**src/rtl/chat_buffer_ctrl.sv**
```systemverilog
// Chat screen sequencing controller: edits the keyboard input line, hands completed
// lines to the transmitter over valid/ready, and keeps the outgoing/incoming histories.
module chat_buffer_ctrl #(
  parameter int NCHAR  = 16,
  parameter int NLINES = 5
) (
  input  logic                      clock_65mhz,
  input  logic                      reset,
  input  logic                      key_valid,
  input  logic [7:0]                key_ascii,
  input  logic                      rx_valid,
  input  logic [NCHAR*8-1:0]        rx_line,
  input  logic                      tx_ready,
  output logic                      tx_valid,
  output logic [NCHAR*8-1:0]        tx_line,
  output logic [NCHAR*8-1:0]        keyboard,
  output logic [4:0]                input_len,
  output logic [NCHAR*8*NLINES-1:0] messageout,
  output logic [NCHAR*8*NLINES-1:0] messagein,
  output logic                      key_drop
);

  localparam int LW = NCHAR * 8;
  localparam int HW = LW * NLINES;
  localparam logic [7:0] BLANK = 8'h20;
  localparam logic [LW-1:0] BLANK_LINE = {NCHAR{BLANK}};

  typedef enum logic [0:0] {IDLE = 1'b0, SEND = 1'b1} state_t;

  state_t        state_r, state_s;
  logic [LW-1:0] kb_r, kb_s;
  logic [LW-1:0] txl_r, txl_s;
  logic [4:0]    len_r, len_s;
  logic          txv_r, txv_s;
  logic          drop_r, drop_s;
  logic [HW-1:0] mout_r, mout_s;
  logic [HW-1:0] min_r, min_s;
  logic          handshake_s;
  logic          printable_s;

  // Newest line enters the top slot; slot 0 (oldest) is discarded.
  function automatic logic [HW-1:0] push_line(input logic [HW-1:0] hist,
                                               input logic [LW-1:0] line);
    return {line, hist[HW-1:LW]};
  endfunction

  // Next-state logic; the handshake is resolved first so a same-cycle key sees pre-edge state.
  always_comb begin
    state_s     = state_r;
    kb_s        = kb_r;
    txl_s       = txl_r;
    len_s       = len_r;
    txv_s       = txv_r;
    drop_s      = 1'b0;
    mout_s      = mout_r;
    min_s       = min_r;
    handshake_s = (state_r == SEND) && tx_ready;
    printable_s = (key_ascii >= 8'h20) && (key_ascii <= 8'h7E);

    if (handshake_s) begin
      mout_s  = push_line(mout_r, txl_r);
      txv_s   = 1'b0;
      state_s = IDLE;
    end else begin
      mout_s = mout_r;
    end

    if (rx_valid) begin
      min_s = push_line(min_r, rx_line);
    end else begin
      min_s = min_r;
    end

    if (key_valid) begin
      if (printable_s) begin
        if (len_r < 5'(NCHAR)) begin
          kb_s[LW-8-8*int'(len_r) +: 8] = key_ascii;
          len_s = len_r + 5'd1;
        end else begin
          drop_s = 1'b1;
        end
      end else if (key_ascii == 8'h08) begin
        if (len_r != 5'd0) begin
          kb_s[LW-8*int'(len_r) +: 8] = BLANK;
          len_s = len_r - 5'd1;
        end else begin
          len_s = len_r;
        end
      end else if (key_ascii == 8'h0D) begin
        if (len_r == 5'd0) begin
          drop_s = 1'b0;
        end else if (state_r == SEND) begin
          drop_s = 1'b1;
        end else begin
          txl_s   = kb_r;
          txv_s   = 1'b1;
          kb_s    = BLANK_LINE;
          len_s   = 5'd0;
          state_s = SEND;
        end
      end else begin
        drop_s = 1'b0;
      end
    end else begin
      drop_s = 1'b0;
    end
  end

  // State and output registers; reset overrides every concurrent strobe.
  always_ff @(posedge clock_65mhz) begin
    if (reset) begin
      state_r <= IDLE;
      kb_r    <= BLANK_LINE;
      txl_r   <= BLANK_LINE;
      len_r   <= 5'd0;
      txv_r   <= 1'b0;
      drop_r  <= 1'b0;
      mout_r  <= {NLINES{BLANK_LINE}};
      min_r   <= {NLINES{BLANK_LINE}};
    end else begin
      state_r <= state_s;
      kb_r    <= kb_s;
      txl_r   <= txl_s;
      len_r   <= len_s;
      txv_r   <= txv_s;
      drop_r  <= drop_s;
      mout_r  <= mout_s;
      min_r   <= min_s;
    end
  end

  assign tx_valid   = txv_r;
  assign tx_line    = txl_r;
  assign keyboard   = kb_r;
  assign input_len  = len_r;
  assign messageout = mout_r;
  assign messagein  = min_r;
  assign key_drop   = drop_r;

endmodule

```
**config.mk**
```make
export PLATFORM = ihp-sg13g2
export DESIGN_NAME = chat_buffer_ctrl
export DESIGN_NICKNAME = d
export VERILOG_FILES = /design/src/rtl/chat_buffer_ctrl.sv
export SDC_FILE = /design/constraint.sdc
export NUM_CORES = 2
export LEC_CHECK = 0
export BUFFER_PORTS_ARGS = -buffer_cell sg13g2_buf_2
export CORE_AREA = 20 20 559 562
export DETAILED_ROUTE_END_ITERATION = 6
export DIE_AREA = 0 0 579 582
export PLACE_DENSITY_LB_ADDON = 0.25
export SLEW_MARGIN = 20
export SYNTH_ARGS = -nofsm -noshare
export SYNTH_HDL_FRONTEND = slang
export SYNTH_SLANG_ARGS = --single-unit
```
**constraint.sdc**
```tcl
create_clock -name clock_65mhz -period 2.1 [get_ports clock_65mhz]
set_clock_uncertainty 0.2 [all_clocks]
set_input_delay 0.315 -clock clock_65mhz [delete_from_list [all_inputs] [get_ports clock_65mhz]]
set_output_delay 0.315 -clock clock_65mhz [all_outputs]
set_load 0.005 [all_outputs]
```
**Word-level counts from Yosys, hierarchy flattened**

Index checks and enable logic that the tools add are counted.

- Flip-flop bits (word level): 1544
- Input bits: 141
- Output and inout port bits: 1543
- Logic and storage cells: 76

- Add/sub/neg operators: 6
- $lt $le $gt $ge: 3
- Equal/unequal tests: 6
- Shifts and indexed selects: 4
- Mux-type cells: 36
- Bitwise gates (word level): 5
- Reductions and logical operators: 8

Operator list:

| operator | number |
|---|---|
| $mux 128 | 7 |
| $bwmux 128 | 2 |
| $shift 8x33->128 const A | 2 |
| $shiftx 8x33->128 | 1 |
| $shiftx 8x33->128 const A | 1 |
| $neg 9->33 | 2 |
| $mux 5 | 7 |
| $mux 1 | 20 |
| $eq 8x4->1 const B | 2 |
| $reduce_and 6->1 | 2 |
| $sub 7x8->9 const A | 1 |
| $sub 8x8->9 const A | 1 |
| $ge 8x6->1 const B | 1 |
| $le 8x7->1 const B | 1 |
| $add 5x1->5 const B | 1 |
| $logic_not 5->1 | 1 |
| $lt 5x5->1 const B | 1 |
| $not 1->1 | 5 |
| $reduce_bool 5->1 | 1 |
| $sub 5x1->5 const B | 1 |
| $ne 3x1->1 const B | 1 |
| $ne 3x2->1 const B | 1 |
| $ne 3x3->1 const B | 1 |
| $reduce_bool 3->1 | 1 |
| other kinds (3) | 4 |

**Longest topological paths before layout**

- Word-level depth: 8
- Depth in mapped cells: 12
- Gate-level depth less buffers: 6

**Worst setup path before layout**

Ideal clock, no wire load.

- Path kind: input -> register
- From: input port key_ascii[3]
- To: register kb_r[24], in the netlist keyboard[24]
- Library setup time: 0.122 ns
- Arrival: 1.496 ns
- Data required time: 1.778 ns
- Slack: 0.282 ns
- Stages on the path: 12
- Path buffers: 6
- Cells stage by stage: buf_4 and4_1 a221oi_1 buf_2 a221oi_1 buf_2 buf_8 nand2_1 buf_8 nor2_2 buf_4 mux2_1

- Word-level cells in the longest chain between the ends: 4
- Elaborated cells on any way between the ends: 16
- Those cells by class: order compare: 2; eq/ne: 6; shift: 1; mux: 4; reduce/logical: 3

RTL lines:

| element | line | text |
|---|---|---|
| start, declared | 10 | `input logic [7:0] key_ascii,` |
| $ge 8x6->1, or another cell as far along | 58 | `printable_s = (key_ascii >= 8'h20) && (key_ascii <= 8'h7E);` |
| $logic_and 1x1->1 / $bwmux 128 (equally long branches) | 58, 77 |  |
| $ne 3x2->1 (no line), or another cell as far along | n/a |  |
| $reduce_and 6->1 (no line) / $mux 128 (equally long branches) | n/a |  |
| end signal, assigned | 122 | `kb_r <= kb_s;` |
| end, declared | 31 | `logic [LW-1:0] kb_r, kb_s;` |

Several ways; a longest one is shown, not always the timed one. The select of a mux whose other input is x is not followed.
A chain may end at the register's enable or synchronous reset.

**Worst setup path in the final report**

- From: input port key_ascii[6]
- To: register kb_r[22], in the netlist keyboard[22]

Same word-level chain as after synthesis.

==> results.yml <==
cells_and_area:
  final_layout_size_suffix_gt1_share_pct: 19.32
  stdcell_area_um2: 153800
  post_layout_nonfiller_instances: 10050
  sequential_cell_area_um2: 70150
  layout.core_utilization_pct: 53.20
  footprint_of_the_multi_input_gates_um2: 38190
  num-fill-cells: 16010
  syn_to_final_growth_pct: 35.01
  nNetsFinal: 10180
setup_path:
  crit_path_start_kind: "input pin"
  crit_slowest_cell: "sg13g2_dlygate4sd3_1"
  timing.critical_path.to_type: "flop"
  timing.critical_path.mode_cell: "sg13g2_buf_1"
  critPathRequiredTime_ps: 2220
  crit_fanout: 7
  crit_path_cell_trace: "dlygate4sd3_1 > buf_2 > and4_1 > a221oi_1 > buf_1 > buf_1 > and2_1 > nand2_1 > nor3_1 > mux2_1"
  worst-setup-path-type: "in2reg"
  critPathArrivalTime_ps: 2280
  critPathMaxStageDelay_ps: 370
drt:
  remaining_drc_errors: 0
  drc_violation_total_after_the_first_tritonroute_iteration: 3966
  final_antenna_net_count: 0
  drt-wirelength-per-cell_um: 37.02
  drt-pass1-iter-count: 5
  drt-vias-per-instance: 5.525
  postRouteWirelength_mm: 372.1
  vias: 55520
global_routing:
  globalRoute.totalOverflow: 0
  globalRoutemetal3Util_pct: 23.67
  wire_length_of_the_first_global_routing_pass_mm: 505.1
  grt_busiest_layer: "Metal2"
  antenna_found_initial: 13
  first_global_vias: 55120
  grt.metal4_usage_pct: 0.3246
  grt_start_max_net_pins: 17
  grtUsageTotal_pct: 13.60
  groute.layer.metal2.usage_pct: 31.00
clocking:
  insertion_delay_ps: 460
  clock_sinks: 1432
  htree_num_levels: 5
  path_clk_slew_ps: 20
  cts_root_buffer: "sg13g2_buf_16"
  cts_inserted_buffers: 228
  cts_tree: "done"
  clk_path_buf_depth: 4
  post-cts-setup-buffers: 0
hold_path:
  min_path_type: "reg2reg"
synthesis:
  synth_common_cells: "1752 x sg13g2_nand2_1, 1432 x sg13g2_dfrbpq_1, 1167 x sg13g2_a21oi_1, 590 x sg13g2_nand2b_1, 555 x sg13g2_buf_1"
  cell_type_with_the_highest_aggregate_area_in_the_netlist: "sg13g2_dfrbpq_1"
  postSynthRegisterBits: 1432
  yosys_warnings: 1
  synth.most_common_cell: "sg13g2_nand2_1"
  ys_seq_area_share_pct: 61.58
  mean_syn_cell_area_um2: 17.86
  synth.distinct_cells: 38
  ys_dominant_reg_cell: "sg13g2_dfrbpq_1"
  netlist.area_leader.share_pct: 61.58
  synth_top_cells_by_area: "sg13g2_dfrbpq_1 62%, sg13g2_nand2_1 11%, sg13g2_a21oi_1 9.3%"
  synthesis.instances: 6378
  syn_area_um2: 113900
outcome:
  status: "finished, violations left"
  failing_checks: "fanout limit, setup timing"
power_and_ir_drop:
  p_leak_nw: 9374
  worst_ir_drop_vdd_uv: 32460
  power_per_cell_area_nw_per_um2: 419.8
placed_design:
  dpl_cell_area_um2: 140500
  port_buffers: 1571
  place_congestion: 0.6879
  post-place-cells: 9663
  dp.final_hpwl_mm: 315.2
timing:
  final_min_period_over_clock_period_pct: 102.7
  worst_slack_ps: -57.66
  grt_setup_unrepaired: "false"
  drv_fanout: 1
  finalSetupViolations: 26
  worst_slew_margin_rel_pct: 81.56
  clock.fmax_mhz: 463.5
  slew_violations: 0
  final.min_clock_period_ps: 2158
  worst_pin_slew_ps: 462.3
  hold_viol: 0
  holdWs_ps: 91.91
floorplanning:
  die_h_um: 582
  core_region_area_um2: 289100
  placement_rows: 142
  nWellTaps: 0
  io-pin-count: 1684
  die_w_um: 579
  initial_core_util_pct: 39.41
  fp.dieArea_um2: 337000
flow_run:
  cap_viol_max_count: 0
worst paths after layout:
kind	end	start	depth (start not counted)	slack [ps]
setup / recovery	keyboard[22]	key_ascii[6]	10	-60
setup reg to reg	keyboard[117]	input_len[1]	9	150
hold / removal	messageout[126]	messageout[126]	2	90
hold reg to reg	messageout[126]	messageout[126]	2	90
layer usage:
metal | part of all wire, % | wire (um) | up-vias
Metal1 | - | - | 27670
Metal2 | 48 | 179900 | 26140
Metal4 | 3.7 | 13800 | 66
Metal5 | 0.29 | 1071 | -
Metal3 | 48 | 177300 | 1651
area by class of cell:
cell class,count,area share [%]
Clock buffer,241,7.108
Tie cell,1544,7.286
Antenna cell,1,0.003539
Inverter,6,0.02242
Timing Repair Buffer,2545,15.13
Multi-Input combinational cell,4280,24.83
Sequential cell,1432,45.61
cell usage in the layout, fill, tap and decap left out, types with 4 or more instances in the layout:
| master | netlist | routed |
|---|---|---|
| sg13g2_nor2b_1 | 78 | 78 |
| sg13g2_buf_4 | 32 | 10 |
| sg13g2_tiehi | 1 | 1432 |
| sg13g2_nand3_1 | 12 | 12 |
| sg13g2_a22oi_1 | 13 | 13 |
| sg13g2_nor3_1 | 35 | 35 |
| sg13g2_nor2_1 | 53 | 53 |
| sg13g2_mux2_1 | 256 | 256 |
| sg13g2_nand4_1 | 10 | 10 |
| sg13g2_or4_1 | 16 | 16 |
| sg13g2_or2_1 | 203 | 203 |
| sg13g2_o21ai_1 | 48 | 48 |
| sg13g2_nand2_1 | 1752 | 1752 |
| sg13g2_buf_16 | 1 | 241 |
| sg13g2_and2_1 | 11 | 11 |
| sg13g2_dfrbpq_1 | 1432 | 1432 |
| sg13g2_nand2b_1 | 590 | 590 |
| sg13g2_a221oi_1 | 7 | 7 |
| sg13g2_buf_1 | 555 | 719 |
| sg13g2_tielo | 1 | 112 |
| sg13g2_dlygate4sd3_1 | 0 | 144 |
| sg13g2_buf_2 | 46 | 1645 |
| sg13g2_a21oi_1 | 1167 | 1167 |
| sg13g2_buf_8 | 24 | 27 |
| sg13g2_nand2b_2 | 4 | 4 |
| sg13g2_inv_1 | 5 | 5 |
stage by stage:
step           power, mW  setup TNS [ps]  worst slack, ps
2_1_floorplan      38.44               0            282.1
3_3_place_gp       39.26               0            5.433
3_5_place_dp       39.28          -458.4           -45.15
4_1_cts            64.54               0            154.8
5_1_grt            65.83               0            7.579
6_report           64.56          -623.2           -57.66
flip-flops by register name (all words and copies together) (netlist names):
signal / cells
state_r: 1
tx_line: 112
tx_valid: 1
keyboard: 112
input_len: 5
key_drop: 1
messagein: 640
messageout: 560
cells by family (layout without fill, tap and decap cells):
family / count (synthesis) / count (layout) / share of synthesized area (%)
mux: 256 / 256 / 4.078
compound gates: 1238 / 1238 / 9.924
flops: 1432 / 1432 / 61.58
other cells: 2 / 1545 / 0.01274
buf+inv: 664 / 2792 / 4.877
xor+xnor: 3 / 3 / 0.03823
simple gates: 2783 / 2783 / 19.49
worst max-delay path, delay by kind of cell:
family	cells	cell delay (ps)
buffers and inverters	4	880
AND/OR/NAND/NOR	4	760
AO/OA/AOI/OAI	1	200
multiplexers	1	130
timing repair:
item	4_1_cts	5_1_grt
hold endpoints to repair	156	6
hold buffers	143	1
resized for setup	0	0
power breakdown:
part	switching, mW	internal, mW	total [mW]
combinational	1.38	0.904	2.28
sequential	0.205	36.8	37.0
clock	8.59	16.7	25.3
total	10.2	54.4	64.6
Power figures use the tool's default switching activity.
